[src/rtl/cpu_pkg.sv]
// Shared opcodes, flag indices and FSM states
// for the multi-cycle Prototype_Processor core.
package cpu_pkg;

  localparam logic [3:0] OP_ADD  = 4'h0;
  localparam logic [3:0] OP_SUB  = 4'h1;
  localparam logic [3:0] OP_AND  = 4'h2;
  localparam logic [3:0] OP_OR   = 4'h3;
  localparam logic [3:0] OP_XOR  = 4'h4;
  localparam logic [3:0] OP_ADDI = 4'h5;
  localparam logic [3:0] OP_LD   = 4'h6;
  localparam logic [3:0] OP_ST   = 4'h7;
  localparam logic [3:0] OP_BEQ  = 4'h8;
  localparam logic [3:0] OP_JMP  = 4'h9;
  localparam logic [3:0] OP_OUT  = 4'hA;
  localparam logic [3:0] OP_HALT = 4'hF;

  localparam int FLAG_Z = 0;
  localparam int FLAG_N = 1;
  localparam int FLAG_C = 2;
  localparam int FLAG_V = 3;

  typedef enum logic [2:0] {
    S_IDLE,
    S_FETCH,
    S_EXEC,
    S_MEM,
    S_WB,
    S_IDLE_CHK,
    S_HALT
  } state_e;

endpackage

[src/rtl/cpu_regfile_mc.sv]
// General register file: two async read ports,
// one write port, R0 hard-wired to zero.
module cpu_regfile_mc #(
  parameter int DATA_W = 32,
  parameter int NREGS  = 16,
  parameter int AW     = 4
) (
  input  logic              clk,
  input  logic              rst_n,
  input  logic              we,
  input  logic [AW-1:0]     waddr,
  input  logic [DATA_W-1:0] wdata,
  input  logic [AW-1:0]     ra1,
  input  logic [AW-1:0]     ra2,
  output logic [DATA_W-1:0] rd1,
  output logic [DATA_W-1:0] rd2
);

  logic [DATA_W-1:0] regs_q [NREGS];
  logic [DATA_W-1:0] regs_d [NREGS];

  always_comb begin
    regs_d = regs_q;
    if (we && (waddr != '0)) begin
      regs_d[waddr] = wdata;
    end
  end

  always_ff @(posedge clk or negedge rst_n) begin
    if (!rst_n) begin
      for (int i = 0; i < NREGS; i++) begin
        regs_q[i] <= '0;
      end
    end else begin
      regs_q <= regs_d;
    end
  end

  assign rd1 = (ra1 == '0) ? '0 : regs_q[ra1];
  assign rd2 = (ra2 == '0) ? '0 : regs_q[ra2];

endmodule

[src/rtl/cpu_core_mc.sv]
// Multi-cycle soft CPU with req/ack instruction
// and data memories, HALT state and strobed output.
module cpu_core_mc
  import cpu_pkg::*;
#(
  parameter int DATA_W  = 32,
  parameter int NREGS   = 16,
  parameter int PC_W    = 10,
  parameter int DADDR_W = 10
) (
  input  logic               CLK,
  input  logic               ASYN_CLR_N,
  input  logic               CPU_EN,
  output logic               IMEM_REQ,
  output logic [PC_W-1:0]    IMEM_ADDR,
  input  logic               IMEM_ACK,
  input  logic [31:0]        IMEM_RDATA,
  output logic               DMEM_REQ,
  output logic               DMEM_WE,
  output logic [DADDR_W-1:0] DMEM_ADDR,
  output logic [DATA_W-1:0]  DMEM_WDATA,
  input  logic               DMEM_ACK,
  input  logic [DATA_W-1:0]  DMEM_RDATA,
  output logic [PC_W-1:0]    PC_OUT,
  output logic [3:0]         FLAG_OUT,
  output logic [DATA_W-1:0]  OUT_RESULT,
  output logic               DOUT,
  output logic               HALTED
);

  localparam int AW = (NREGS > 1) ? $clog2(NREGS) : 1;
  localparam int M  = DATA_W - 1;

  state_e            state_q, state_d;
  logic [PC_W-1:0]   pc_q, pc_d;
  logic [31:0]       ir_q, ir_d;
  logic [3:0]        flags_q, flags_d;
  logic [DATA_W-1:0] res_q, res_d;
  logic [DATA_W-1:0] out_q, out_d;
  logic              dout_q, dout_d;

  logic [3:0]        op;
  logic [AW-1:0]     rd_a, rs_a, rt_a;
  logic [DATA_W-1:0] rs_v, rt_v, imm, opb;
  logic [PC_W-1:0]   pc_imm, pc_inc;
  logic [DATA_W:0]   sum_c, diff_c;
  logic [DATA_W-1:0] alu_res;
  logic [3:0]        alu_flags;
  logic              alu_c, alu_v;
  logic              is_alu, is_ldst;
  logic              mem_phase;
  state_e            nxt;

  assign op     = ir_q[31:28];
  assign rd_a   = ir_q[24 +: AW];
  assign rs_a   = ir_q[20 +: AW];
  assign rt_a   = ir_q[16 +: AW];
  assign imm    = DATA_W'($signed(ir_q[15:0]));
  assign pc_imm = PC_W'($signed(ir_q[15:0]));
  assign pc_inc = pc_q + PC_W'(1);

  assign is_alu  = (op <= OP_ADDI);
  assign is_ldst = (op == OP_LD) || (op == OP_ST);

  cpu_regfile_mc #(
    .DATA_W (DATA_W),
    .NREGS  (NREGS),
    .AW     (AW)
  ) u_rf (
    .clk   (CLK),
    .rst_n (ASYN_CLR_N),
    .we    (state_q == S_WB),
    .waddr (rd_a),
    .wdata (res_q),
    .ra1   (rs_a),
    .ra2   (rt_a),
    .rd1   (rs_v),
    .rd2   (rt_v)
  );

  // Immediate forms share the adder with address generation.
  assign opb    = (op == OP_ADDI || is_ldst) ? imm : rt_v;
  assign sum_c  = {1'b0, rs_v} + {1'b0, opb};
  assign diff_c = {1'b0, rs_v} + {1'b0, ~opb} + (DATA_W+1)'(1);

  always_comb begin
    alu_res = sum_c[M:0];
    alu_c   = 1'b0;
    alu_v   = 1'b0;
    case (op)
      OP_ADD, OP_ADDI: begin
        alu_res = sum_c[M:0];
        alu_c   = sum_c[DATA_W];
        alu_v   = (rs_v[M] == opb[M]) &&
                  (sum_c[M] != rs_v[M]);
      end
      OP_SUB: begin
        alu_res = diff_c[M:0];
        alu_c   = diff_c[DATA_W];
        alu_v   = (rs_v[M] != opb[M]) &&
                  (diff_c[M] != rs_v[M]);
      end
      OP_AND:  alu_res = rs_v & rt_v;
      OP_OR:   alu_res = rs_v | rt_v;
      OP_XOR:  alu_res = rs_v ^ rt_v;
      default: alu_res = sum_c[M:0];
    endcase
    alu_flags         = '0;
    alu_flags[FLAG_Z] = (alu_res == '0);
    alu_flags[FLAG_N] = alu_res[M];
    alu_flags[FLAG_C] = alu_c;
    alu_flags[FLAG_V] = alu_v;
  end

  assign mem_phase = (state_q == S_MEM) ||
                     (state_q == S_EXEC && is_ldst);
  assign nxt = CPU_EN ? S_FETCH : S_IDLE;

  always_comb begin
    state_d = state_q;
    pc_d    = pc_q;
    ir_d    = ir_q;
    flags_d = flags_q;
    res_d   = res_q;
    out_d   = out_q;
    dout_d  = 1'b0;
    case (state_q)
      S_IDLE: begin
        if (CPU_EN) state_d = S_FETCH;
      end
      S_FETCH: begin
        if (IMEM_ACK) begin
          ir_d    = IMEM_RDATA;
          state_d = S_EXEC;
        end
      end
      S_EXEC: begin
        unique case (1'b1)
          is_alu: begin
            res_d   = alu_res;
            flags_d = alu_flags;
            state_d = S_WB;
          end
          is_ldst: state_d = S_MEM;
          (op == OP_BEQ): begin
            pc_d    = (rs_v == rt_v) ? pc_inc + pc_imm : pc_inc;
            state_d = nxt;
          end
          (op == OP_JMP): begin
            pc_d    = pc_imm;
            state_d = nxt;
          end
          (op == OP_OUT): begin
            out_d   = rs_v;
            dout_d  = 1'b1;
            pc_d    = pc_inc;
            state_d = nxt;
          end
          (op == OP_HALT): state_d = S_HALT;
          default: begin
            pc_d    = pc_inc;
            state_d = nxt;
          end
        endcase
      end
      S_WB: begin
        pc_d    = pc_inc;
        state_d = nxt;
      end
      S_IDLE_CHK: state_d = nxt;
      S_MEM:      state_d = S_MEM;
      S_HALT:     state_d = S_HALT;
      default:    state_d = S_IDLE;
    endcase
    // A zero-wait ack completes the access in the EXEC cycle.
    if (mem_phase && DMEM_ACK) begin
      if (op == OP_LD) begin
        res_d   = DMEM_RDATA;
        state_d = S_WB;
      end else begin
        pc_d    = pc_inc;
        state_d = nxt;
      end
    end
  end

  always_ff @(posedge CLK or negedge ASYN_CLR_N) begin
    if (!ASYN_CLR_N) begin
      state_q <= S_IDLE;
      pc_q    <= '0;
      ir_q    <= '0;
      flags_q <= '0;
      res_q   <= '0;
      out_q   <= '0;
      dout_q  <= 1'b0;
    end else begin
      state_q <= state_d;
      pc_q    <= pc_d;
      ir_q    <= ir_d;
      flags_q <= flags_d;
      res_q   <= res_d;
      out_q   <= out_d;
      dout_q  <= dout_d;
    end
  end

  assign IMEM_REQ   = (state_q == S_FETCH);
  assign IMEM_ADDR  = pc_q;
  assign DMEM_REQ   = mem_phase;
  assign DMEM_WE    = mem_phase && (op == OP_ST);
  assign DMEM_ADDR  = DADDR_W'(sum_c[M:0]);
  assign DMEM_WDATA = rt_v;
  assign PC_OUT     = pc_q;
  assign FLAG_OUT   = flags_q;
  assign OUT_RESULT = out_q;
  assign DOUT       = dout_q;
  assign HALTED     = (state_q == S_HALT);

endmodule

[config.mk]
export PLATFORM = asap7
export DESIGN_NAME = cpu_core_mc
export DESIGN_NICKNAME = d
export VERILOG_FILES = /design/src/rtl/cpu_pkg.sv /design/src/rtl/cpu_regfile_mc.sv /design/src/rtl/cpu_core_mc.sv
export SDC_FILE = /design/constraint.sdc
export NUM_CORES = 1
export LEC_CHECK = 0
export BUFFER_PORTS_ARGS = -buffer_cell BUFx2_ASAP7_75t_R
export CAP_MARGIN = 20
export CORE_MARGIN = 0.5
export CORE_UTILIZATION = 45
export CORNER = TC
export CTS_CLUSTER_SIZE = 24
export DETAILED_ROUTE_END_ITERATION = 7
export GPL_TIMING_DRIVEN = 0
export PLACE_DENSITY = 0.7
export SYNTH_ARGS = -nofsm -noshare
export SYNTH_HDL_FRONTEND = slang
export SYNTH_HIERARCHICAL = 1
export SYNTH_MINIMUM_KEEP_SIZE = 0
export SYNTH_SLANG_ARGS = --single-unit
export TNS_END_PERCENT = 100
[constraint.sdc]
# times in ps, capacitances in fF
create_clock -name CLK -period 1235 [get_ports CLK]
set_input_delay 370.5 -clock CLK [delete_from_list [all_inputs] [get_ports CLK]]
set_output_delay 370.5 -clock CLK [all_outputs]
set_load 0.5 [all_outputs]
Word level (Yosys, flattened, before mapping)
Index checks and enable logic that the tools add are counted.
{"block": "op_classes", "muxes": 33, "n_eq_ne": 24, "bitwise_logic": 7, "add_sub_neg": 5, "reduce_logical": 23, "magnitude_cmp": 5}
{"cell": "bitwise mux 512 bit", "n": 1}
{"cell": "2-to-1 mux 32 bit", "n": 12}
{"cell": "binary-select mux 32 bit (select 4 bit)", "n": 2}
{"cell": "demux 32 bit (select 4 bit)", "n": 1}
{"cell": "one-hot mux 32 bit (4 select lines)", "n": 1}
{"cell": "adder 32 x 32 -> 33 bit", "n": 2}
{"cell": "adder 33 x 1 -> 33 bit (second input constant)", "n": 1}
{"cell": "bitwise AND 32 bit", "n": 1}
{"cell": "equality test 32 bit", "n": 1}
{"cell": "zero test 32 bit", "n": 1}
{"cell": "NOT 32 bit", "n": 1}
{"cell": "bitwise OR 32 bit", "n": 1}
{"cell": "XOR 32 bit", "n": 1}
{"cell": "2-to-1 mux 10 bit", "n": 3}
{"cell": "one-hot mux 10 bit (3 select lines)", "n": 1}
{"cell": "one-hot mux 10 bit (2 select lines)", "n": 1}
{"cell": "one-hot mux 3 bit (6 select lines)", "n": 1}
{"cell": "equality test 4 x 3 -> 1 bit (second input constant)", "n": 4}
{"cell": "equality test 4 bit (second input constant)", "n": 4}
{"cell": ">= comparator 5 bit (second input constant)", "n": 3}
{"cell": "NOT 4 -> 5 bit", "n": 3}
{"cell": "zero test 4 bit", "n": 3}
{"cell": "2-to-1 mux 3 bit", "n": 4}
{"cell": "adder 10 x 1 -> 10 bit (second input constant)", "n": 1}
{"cell": "other kinds (22)", "n": 43}
{"block": "totals", "register_bits": 626, "wordCells": 120, "out_inout_bits": 103}

Longest topological paths before layout
Gate-level depths: netlist of the first run.
{"block": "depth", "word_depth": 14, "ltp_mapped": 30}

By module
Netlist of the first run, hierarchy kept.
{"mod": "cpu_regfile_mc", "instances": 1, "cells_per_inst": 3279, "area_per_inst_um2": 435.986, "seq_area_each_um2": 181.958}
{"mod": "cpu_core_mc", "instances": 1, "cells_per_inst": 1949, "area_per_inst_um2": 235.554, "seq_area_each_um2": 43.215}

Least setup slack after synthesis of the first run
No wires, ideal clock.
{"block": "synth_timing", "path_kind": "register to register", "startpoint": "reg ir_q[20]", "endpoint": "reg flags_q[0], in the netlist FLAG_OUT[0]", "arrival_ps": 951.0, "path_buffers": 4, "path_stages_with_launch": 29, "setup_time_ps": 26.9, "slack_ps": 257.1, "cell_sequence": "DFFASRHQNx1 -> INVx1 -> BUFx3 -> BUFx3 -> NAND2x1 -> OA211x2 -> OR3x1 -> AO32x1 -> BUFx2 -> NAND2x1 -> AO31x2 -> AND4x1 -> AND4x1 -> AOI221x1 -> OA31x2 -> OAI21x1 -> AO221x1 -> AO21x1 -> BUFx2 -> FAx1 -> NOR2x1 -> OR4x1 -> OR4x1 -> OR4x1 -> OR5x1 -> OR5x1 -> OR5x1 -> OR5x1 -> OAI21x1"}
{"block": "synth_between", "elab_chain_cells": 9, "elab_cells_between_ends": 14, "classes_between": "add/sub (3); mux (5); bitwise (4); reduce/logical (2)"}
{"element": "start: declaration", "line_no": "cpu_core_mc.sv:36", "rtl": "logic [31:0] ir_q, ir_d;"}
{"element": "start signal: assignment", "line_no": "cpu_core_mc.sv:199", "rtl": "ir_q <= ir_d;"}
{"element": "NOT 4 -> 5 bit (implied by the code)", "line_no": "cpu_regfile_mc.sv:39", "rtl": "assign rd1 = (ra1 == '0) ? '0 : regs_q[ra1];"}
{"element": "binary-select mux 32 bit (select 4 bit)", "line_no": "cpu_regfile_mc.sv:39"}
{"element": "2-to-1 mux 32 bit (implied by the code) (2 in a row)", "line_no": "cpu_regfile_mc.sv:39"}
{"element": "2-to-1 mux 32 bit *", "line_no": "cpu_regfile_mc.sv:39"}
{"element": "via rs_v[11]", "line_no": "cpu_core_mc.sv:44", "rtl": "logic [DATA_W-1:0] rs_v, rt_v, imm, opb;"}
{"element": "adder 32 x 32 -> 33 bit", "line_no": "cpu_core_mc.sv:84", "rtl": "assign diff_c = {1'b0, rs_v} + {1'b0, ~opb} + (DATA_W+1)'(1);"}
{"element": "adder 33 x 1 -> 33 bit", "line_no": "cpu_core_mc.sv:84"}
{"element": "one-hot mux 32 bit (4 select lines) *", "line_no": "cpu_core_mc.sv:90", "rtl": "case (op)"}
{"element": "zero test 32 bit *", "line_no": "cpu_core_mc.sv:109", "rtl": "alu_flags[FLAG_Z] = (alu_res == '0);"}
{"element": "end signal: assignment", "line_no": "cpu_core_mc.sv:200", "rtl": "flags_q <= flags_d;"}
{"element": "end: declaration", "line_no": "cpu_core_mc.sv:37", "rtl": "logic [3:0] flags_q, flags_d;"}
Mark *: on every way through the listed nets, which the timed path passes. The rest lies on a longest branch. The select of a mux whose other input is x is not followed.
A chain may end at the register's enable or synchronous reset.

Final worst setup path of the first run
Same ends and word-level chain as after synthesis.

==> results.json, run 1 <==
{
  "cp_data_required_time_ps": 1312,
  "synth_compound_area_frac": 0.300,
  "cts_tree": "built",
  "clk_latency_ps": 107,
  "critPathLaunchType": "flip-flop",
  "utilization": 0.501,
  "tightestPinTransition_ps": 230,
  "numPortBuffers": 171,
  "synth_xor_area_frac": 0.0223,
  "die_area_sq_um": 1570,
  "critical_path_class": "flip-flop to flip-flop",
  "yosysTopAreaCell": "DFFASRHQNx1",
  "endpoint_kind": "flip-flop",
  "synth_warnings": 33,
  "vias": 57134,
  "finalClockSkew_ps": 14.4,
  "grt_max_degree": 91,
  "yosysMostFrequentCell": "AO21x1",
  "slew_headroom": 0.280,
  "row_count": 142,
  "syn_area_sq_um": 672,
  "drive_gt1_frac": 0.305,
  "clkTransAtPathRegs_ps": 20,
  "synthFlopType": "DFFASRHQNx1",
  "ios": 172,
  "synth.distinct_cells": 53,
  "synth_comb_area_leader": "compound AO/OA/AOI/OAI gates",
  "max_stage_delay_ps": 76,
  "start_util": 0.454,
  "critPathMaxFanout": 10,
  "grt_pass1_vias": 47295,
  "syn-instance-count": 5228,
  "wl_m2_um": 6820,
  "nets": 6112,
  "final_cells": 6422,
  "groute.usage.overall": 0.163,
  "seq_area_frac_synth": 0.335,
  "dpl.cell_count": 6354,
  "syn_area_per_cell_sq_um": 0.128,
  "ctsHoldBuffers": 0,
  "worst_slack_ps": 29.3,
  "die_h_um": 39.6,
  "clockRootBuffer": "BUFx8",
  "cpMostUsedCell": "OR5x1",
  "crit_arrival_ps": 1283,
  "synthAdderAreaFrac": 0.0151,
  "period_needed_ps": 1206,
  "diodes": 0,
  "cts_resized": 0,
  "max_cap_viol_count": 0,
  "cts.sinks": 594,
  "synth-simple-area-share": 0.232,
  "areaGrowthSynthToFinish_pct": 10.2,
  "tns_ps": 0,
  "grt_pass1_wl_um": 30800,
  "ir_drop_uv": 3140,
  "cts_made_buffers": 37,
  "drt_iter0_markers": 1886,
  "status": "finished clean",
  "ant_nets": 0,
  "hold_class": "flip-flop to flip-flop",
  "crit_slowest_cell": "DFFASRHQNx1",
  "ys_ff_latch": 594,
  "die_x_um": 39.6,
  "finalCritPeriodShare": 0.976,
  "dr.pass1.iters": 6,
  "htree_num_levels": 2,
  "setup_viol": 0,
  "totalWireLength_um": 22100,
  "place.gp.congestion": 0.690,
  "wl_m3_um": 10800,
  "fmax_ghz": 0.829,
  "pwr_density_cell_nw_per_um2": 7530,
  "synth.area.top_cells": "DFFASRHQNx1 34%, AO21x1 10%, NOR2x1 7.8%, OA211x2 5.3%, NAND2x1 5.1%",
  "post_drt_wl_per_cell_um": 3.44,
  "drc": 0,
  "cts_setup_buffers": 0,
  "synthArstFlopShare": 1.00,
  "grt_remaining_overflow": 0,
  "core_area_sq_um": 1480,
  "synth_top_area_frac": 0.335,
  "power.leakage_nw": 562,
  "hpwl_um": 17800,
  "cts.path.max_buffers": 3,
  "yosys-top-cells-count": "773 x AO21x1, 597 x NOR2x1, 594 x DFFASRHQNx1",
  "detail_route.vias_per_cell": 8.90,
  "seq_area_sq_um": 225,
  "grt_setup_unrepaired": "no",
  "m4WireLength_um": 3600,
  "place_ws_ps": 53.0,
  "slew_viol_final": 0,
  "hold_violations": 0,
  "multiInputGateArea_sq_um": 382,
  "fillers": 7739
}
critical path: cells and delay by family (launching register included):
| kind | cells | cell delay (ps) |
|---|---|---|
| and+or+nand+nor | 13 | 532 |
| buffers and inverters | 5 | 197 |
| adders and majority gates | 1 | 50 |
| DFF | 1 | 76 |
| AOI/OAI and AO/OA | 9 | 297 |
worst paths after layout:
check,startpoint,end,slack [ps],cells after the start
setup / recovery,ir_q[20],FLAG_OUT[0],29,28
hold / removal,FLAG_OUT[0],FLAG_OUT[0],57,1
setup reg to reg,ir_q[20],FLAG_OUT[0],29,28
hold reg to reg,FLAG_OUT[0],FLAG_OUT[0],57,1
max in group asynchronous,ASYN_CLR_N,u_rf/regs_q[161],691,4
min in group asynchronous,ASYN_CLR_N,u_rf/regs_q[313],278,1
area by class of cell:
type / count / share of cell area
plain buffers: 518 / 0.0586
clock buffers: 51 / 0.0180
clock inverters: 17 / 0.00428
inverters: 468 / 0.0278
multi-input cells: 3646 / 0.517
flip-flops and latches: 594 / 0.304
well taps: 356 / 0.0140
tie cells: 594 / 0.0351
repair buffers: 178 / 0.0211
cells by family (layout without fill, tap and decap cells):
group	count (synthesis)	count (layout)
AOI/OAI and AO/OA	1746	1746
and+or+nand+nor	1733	1733
buffers and inverters	986	1232
DFF	594	594
xor gates and xnor gates	93	93
adders and majority gates	74	74
other	2	594
cells in the final DEF (no fill, tap or decap), types with 25 or more instances in the layout:
master,count
OR5x1,36
BUFx2,547
OR4x1,42
OA21x2,130
XOR2x2,35
OR2x2,62
AO32x1,77
BUFx6f,38
AOI21x1,30
AND2x2,280
DFFASRHQNx1,594
AND3x1,56
XNOR2x2,53
AO221x1,127
OA31x2,27
BUFx4f,30
AO31x2,52
OA211x2,305
AO21x1,773
AO33x2,25
AOI221x1,45
NOR2x1,597
BUFx16f,33
AND4x1,46
AO22x1,35
OR3x1,170
NAND2x1,390
BUFx3,76
MAJx2,68
INVx1,461
AOI22x1,31
AND5x1,39
OAI21x1,27
TIEHIx1,594
per-stage QoR:
stage               area [sq um]  hold slack [ps]  power [mW]
finish                       740             56.7        5.57
global route                 740             57.8        5.68
CTS                          740             57.0        5.47
detailed placement           723             57.5        5.00
global placement             720             57.1        4.98
floorplan                    697             54.8        4.17
flip-flops by register name, indices dropped and copies added (netlist names):
signal	cells
u_rf/regs_q	480
OUT_RESULT	32
ir_q	32
res_q	32
IMEM_ADDR	10
FLAG_OUT	4
state_q	3
DOUT	1
per-layer routing:
metal / share of wire / vias to the layer above / track usage
M7: 0.0014 / - / 0.00197
M3: 0.49 / 5585 / 0.335
M5: 0.040 / 36 / 0.0397
M4: 0.16 / 662 / 0.0567
M2: 0.31 / 31554 / 0.363
M6: 0.0016 / 8 / 0.0000799
M1: - / 19289 / -
where the power goes:
part / leakage, nW / internal, mW / switching (mW)
sequential: 86.5 / 0.618 / 0.145
clock: 23.2 / 0.235 / 0.226
combinational: 452 / 1.92 / 2.43
total: 562 / 2.78 / 2.80
Power figures use the tool's default switching activity.
==> run 2: changes to the inputs <==
- BUFFER_PORTS_ARGS: -buffer_cell BUFx2_ASAP7_75t_R -> unset
- DONT_BUFFER_PORTS: unset -> 1
- PLACE_DENSITY: 0.7 -> 0.69
==> run 2 against run 1 <==
Against the previous run:
- die area stayed put
- power is 1.3% lower
- sequential power hardly changed
- first-iteration DRC count is 1.8% higher
- via count is 1.1% lower
- cell count is 2.7% lower
- highest routed layer unchanged
==> results.json, run 2 (synthesized netlist as in run 1, its figures left out) <==
{
  "status": "finished clean",
  "power.leakage_nw": 544,
  "row_count": 142,
  "crit_slowest_cell": "DFFASRHQNx1",
  "die_x_um": 39.6,
  "mostFrequentLayoutCell": "AO21x1",
  "nets": 5938,
  "diodes": 0,
  "clk_latency_ps": 107,
  "grt_setup_unrepaired": "no",
  "setup_viol": 0,
  "die_h_um": 39.6,
  "die_area_sq_um": 1570,
  "cts.sinks": 594,
  "detail_route.vias_per_cell": 9.05,
  "drive_gt1_frac": 0.285,
  "ctsHoldBuffers": 0,
  "slew_viol_final": 0,
  "cts_resized": 0,
  "areaGrowthSynthToFinish_pct": 8.12,
  "grt_use_m3": 0.337,
  "max_cap_viol_count": 0,
  "grt_remaining_overflow": 0,
  "r2r_slack_ps": 25,
  "endpoint_kind": "flip-flop",
  "hold_slack_ps": 57.4,
  "power.switching_mw": 2.80,
  "crit_arrival_ps": 1291,
  "ir_drop_uv": 2850,
  "hold_violations": 0,
  "critPathMaxFanout": 10,
  "switching_share": 0.509,
  "critPathLaunchType": "flip-flop",
  "hpwl_um": 17900,
  "final_cell_mix": "773 x AO21x1, 597 x NOR2x1, 594 x DFFASRHQNx1, 594 x TIEHIx1, 461 x INVx1",
  "worstSetupStartpoint": "ir_q[20]",
  "use_m2": 0.365,
  "ios": 172,
  "place.gp.congestion": 0.670,
  "dr.pass1.iters": 5,
  "grt_pass1_wl_um": 31100,
  "clockRootBuffer": "BUFx8",
  "critical_path_class": "flip-flop to flip-flop",
  "pwr-share-clk": 0.083,
  "rr_worst_depth": 28,
  "start_util": 0.454,
  "fmax_ghz": 0.826,
  "hold_class": "flip-flop to flip-flop",
  "cp_data_required_time_ps": 1316,
  "pwr-share-seq": 0.139,
  "numPortBuffers": 0,
  "largest-register": "u_rf/regs_q",
  "tightestPinTransition_ps": 294,
  "drc": 0,
  "finalCritPeriodShare": 0.980,
  "drt_iter0_markers": 1920,
  "groute.usage.overall": 0.165,
  "cell_internal_pwr_mw": 2.70,
  "cts.path.max_buffers": 3,
  "vias": 56524,
  "finalClockSkew_ps": 12.1,
  "grt_max_degree": 204,
  "cts_setup_buffers": 0,
  "p_comb_frac": 0.778,
  "grt_busiest_layer": "M2",
  "period_needed_ps": 1210,
  "htree_num_levels": 2,
  "post_drt_wl_per_cell_um": 3.59,
  "cts_tree": "built",
  "r2r_start": "ir_q[20]",
  "cp-endpoint": "FLAG_OUT[0]",
  "pwr_density_cell_nw_per_um2": 7570,
  "totalWireLength_um": 22400,
  "cts_made_buffers": 37,
  "largest_reg_flops": 480,
  "grt_pass1_vias": 46953,
  "tns_ps": 0,
  "clkTransAtPathRegs_ps": 18,
  "m4_usage": 0.0610,
  "ant_nets": 0,
  "regToRegEndpoint": "FLAG_OUT[0]",
  "core_area_sq_um": 1480,
  "cpMostUsedCell": "OR5x1",
  "max_stage_delay_ps": 67,
  "slew_headroom": 0.0818
}
run 2: changes by cell type in the layout (fill, tap and decap cells not counted):
cell,delta
BUFx2,-175
INVx3,+6
BUFx24,-3
BUFx8,-3
INVx6,-3
INVx5,+2
BUFx10,-1
CKINVDCx10,+1
CKINVDCx5p33,+1
run 2: how the worst min path moves through the flow:
stage	start	to	slack, ps	cells past startpoint
final	FLAG_OUT[0]	FLAG_OUT[0]	57	1
after floorplan	FLAG_OUT[0]	FLAG_OUT[0]	55	1
after CTS	FLAG_OUT[0]	FLAG_OUT[0]	57	1
after global placement	FLAG_OUT[0]	FLAG_OUT[0]	57	1
after detailed placement	FLAG_OUT[0]	FLAG_OUT[0]	57	1
after global routing	FLAG_OUT[0]	FLAG_OUT[0]	59	1
run 2: power groups by stage:
stage	Combinational, mW	Clock (mW)	Sequential (mW)
final	4.28	0.456	0.764
after global routing	4.36	0.474	0.771
after CTS	4.17	0.456	0.761
after detailed placement	4.15	0	0.769
after global placement	4.12	0	0.769
after floorplan	3.42	0	0.746
run 2: routing by layer:
layer | part of all wire | wire length (um)
M2 | 0.31 | 6900
M3 | 0.48 | 10800
M4 | 0.16 | 3690
M5 | 0.046 | 1030
M6 | 0.00094 | 21
M7 | 0.000045 | 1
run 2: final cells by class:
type                    count  area, sq um
fillers                  7768          752
multi-input cells        3646          382
flip-flops and latches    594          225
plain buffers             518         43.3
tie cells                 594         26.0
inverters                 468         20.6
clock buffers              43         12.4
well taps                 356         10.4
clock inverters            24         4.13
repair buffers              4         1.75
run 2: through the flow:
step	setup WS, ps	area [sq um]	cells	util	total power [mW]
2_1_floorplan	257	697	5820	-	4.17
3_3_place_gp	54.8	708	6176	0.479	4.89
3_5_place_dp	61.9	709	6179	0.480	4.92
4_1_cts	56.8	726	6246	0.491	5.39
5_1_grt	21.7	726	6247	0.491	5.60
6_report	24.9	726	6247	0.491	5.50
run 2: critical path: cells and delay by family (launching register included):
family,cells,cell delay (ps)
AO/OA/AOI/OAI,9,295
flip-flops,1,67
AND/OR/NAND/NOR,13,537
buffers and inverters,5,210
adder cells (fa/ha/maj),1,46
==> run 3: changes to the inputs <==
- GPL_TIMING_DRIVEN: 0 -> 1
==> run 3 against run 2 <==
Against the previous run:
- global-route usage is 2.2 points lower
- die area unchanged
- worst setup slack gained 32 ps
- clock skew down 1.6 ps
- clock power is essentially flat
- sequential cell count did not move
- cell area decreased by 4.6%
- fmax increased by 2.7%
- clock-buffer cell count grew 13
- sequential share of layout area up 1.5 points
- via count down 6.3%
- critical endpoint unchanged
- largest cell class unchanged
- largest power group unchanged
==> results.json, run 3 (synthesized netlist as in run 1, its figures left out) <==
{
  "tightestPinTransition_ps": 304,
  "totalWireLength_um": 19500,
  "htree_num_levels": 2,
  "vias": 52944,
  "worst_slack_ps": 56.9,
  "hold_class": "flip-flop to flip-flop",
  "pwr_density_cell_nw_per_um2": 7530,
  "cts_made_buffers": 36,
  "mostFrequentLayoutCell": "AO21x1",
  "die_x_um": 39.6,
  "grt_pass1_vias": 44249,
  "critical_path_class": "flip-flop to flip-flop",
  "drc": 0,
  "place_ws_ps": 90.7,
  "drive_gt1_frac": 0.230,
  "m4WireLength_um": 2940,
  "period_needed_ps": 1178,
  "drt_iter0_markers": 1808,
  "postLayoutCellArea_sq_um": 693,
  "power.leakage_nw": 501,
  "crit_arrival_ps": 1252,
  "ctsHoldBuffers": 0,
  "tns_ps": 0,
  "ios": 172,
  "detail_route.vias_per_cell": 9.10,
  "power_mw": 5.22,
  "grt_max_degree": 262,
  "grt_setup_unrepaired": "no",
  "finalClockSkew_ps": 10.5,
  "areaGrowthSynthToFinish_pct": 3.14,
  "start_util": 0.454,
  "largest_reg_flops": 480,
  "die_area_sq_um": 1570,
  "grt_remaining_overflow": 0,
  "final_cell_mix": "773 x AO21x1, 597 x NOR2x1, 594 x DFFASRHQNx1, 594 x TIEHIx1, 451 x INVx1",
  "slew_headroom": 0.0502,
  "endpoint_kind": "flip-flop",
  "cts.sinks": 594,
  "setup_viol": 0,
  "clockRootBuffer": "BUFx8",
  "hpwl_um": 12600,
  "cts_resized": 0,
  "hold_slack_ps": 70.6,
  "finalCritPeriodShare": 0.954,
  "cp_data_required_time_ps": 1309,
  "core_area_sq_um": 1480,
  "dr.pass1.iters": 4,
  "die_h_um": 39.6,
  "status": "finished clean",
  "clkTransAtPathRegs_ps": 16,
  "wl_m2_um": 6340,
  "diodes": 0,
  "utilization": 0.469,
  "cts.path.max_buffers": 3,
  "ant_nets": 0,
  "cts_setup_buffers": 0,
  "hold_violations": 0,
  "clk_latency_ps": 100,
  "nets": 5513,
  "groute.usage.overall": 0.143,
  "ir_drop_uv": 3030,
  "numPortBuffers": 0,
  "post_drt_wl_per_cell_um": 3.35,
  "cts_tree": "built",
  "grt_pass1_wl_um": 27700,
  "row_count": 142,
  "slew_viol_final": 0,
  "fillers": 7329,
  "place.gp.congestion": 0.639,
  "wl_m3_um": 9510,
  "fmax_ghz": 0.849,
  "dpl.cell_count": 5752,
  "largest-register": "u_rf/regs_q",
  "placed_area_sq_um": 676,
  "critPathMaxFanout": 32,
  "max_cap_viol_count": 0,
  "final_cells": 5819,
  "critPathLaunchType": "flip-flop"
}
[run 3: changes by cell type in the layout (fill, tap and decap cells not counted), sizes merged]
cell,previous run,this run
CKINVDC,8,1
INV,484,474
BUF,565,154
[run 3: area by class of cell]
| type | instances | area, sq um | share of cell area |
|---|---|---|---|
| tie cells | 594 | 26.0 | 0.0375 |
| inverters | 468 | 20.8 | 0.0301 |
| repair buffers | 98 | 12.7 | 0.0184 |
| multi-input cells | 3646 | 382 | 0.552 |
| clock inverters | 7 | 0.933 | 0.00135 |
| clock buffers | 56 | 14.3 | 0.0206 |
| flip-flops and latches | 594 | 225 | 0.325 |
| well taps | 356 | 10.4 | 0.0150 |
[run 3: layer usage]
layer  vias to the layer above  GRT usage  part of all wire
M3                        4946      0.296              0.49
M5                          10     0.0301             0.035
M2                       29458      0.335              0.33
M6                           0          0           0.00072
M7                           -          0                 0
M1                       18088          -                 -
M4                         442     0.0389              0.15
[run 3: path summary, 6_finish.rpt]
check,cells after the start,end,slack (ps),from
setup / recovery,25,FLAG_OUT[0],57,ir_q[17]
hold / removal,1,FLAG_OUT[0],71,FLAG_OUT[0]
setup reg to reg,25,FLAG_OUT[0],57,ir_q[17]
hold reg to reg,1,FLAG_OUT[0],71,FLAG_OUT[0]
max in group asynchronous,3,IMEM_ADDR[6],664,ASYN_CLR_N
min in group asynchronous,0,u_rf/regs_q[317],257,ASYN_CLR_N
[run 3: report_power, final]
part	internal [mW]	switching, mW
Sequential	0.619	0.156
Combinational	1.73	2.26
Clock	0.244	0.213
Total	2.59	2.62
[run 3: worst max-delay path, stage by stage, from the launching register on]
cell,delay [ps]
DFFASRHQNx1,68
INVx2,42
INVx2,56
BUFx3,64
OA211x2,64
OR3x1,29
AO32x1,54
NAND2x1,27
AO31x2,31
AND4x1,54
AND4x1,48
AOI211x1,31
OA31x2,38
OAI21x1,27
AO221x1,40
AO21x1,39
FAx1,54
NOR2x1,20
OR4x1,50
OR4x1,39
OR4x1,38
OR5x1,50
OR5x1,53
OR5x1,49
OR5x1,51
OAI21x1,10
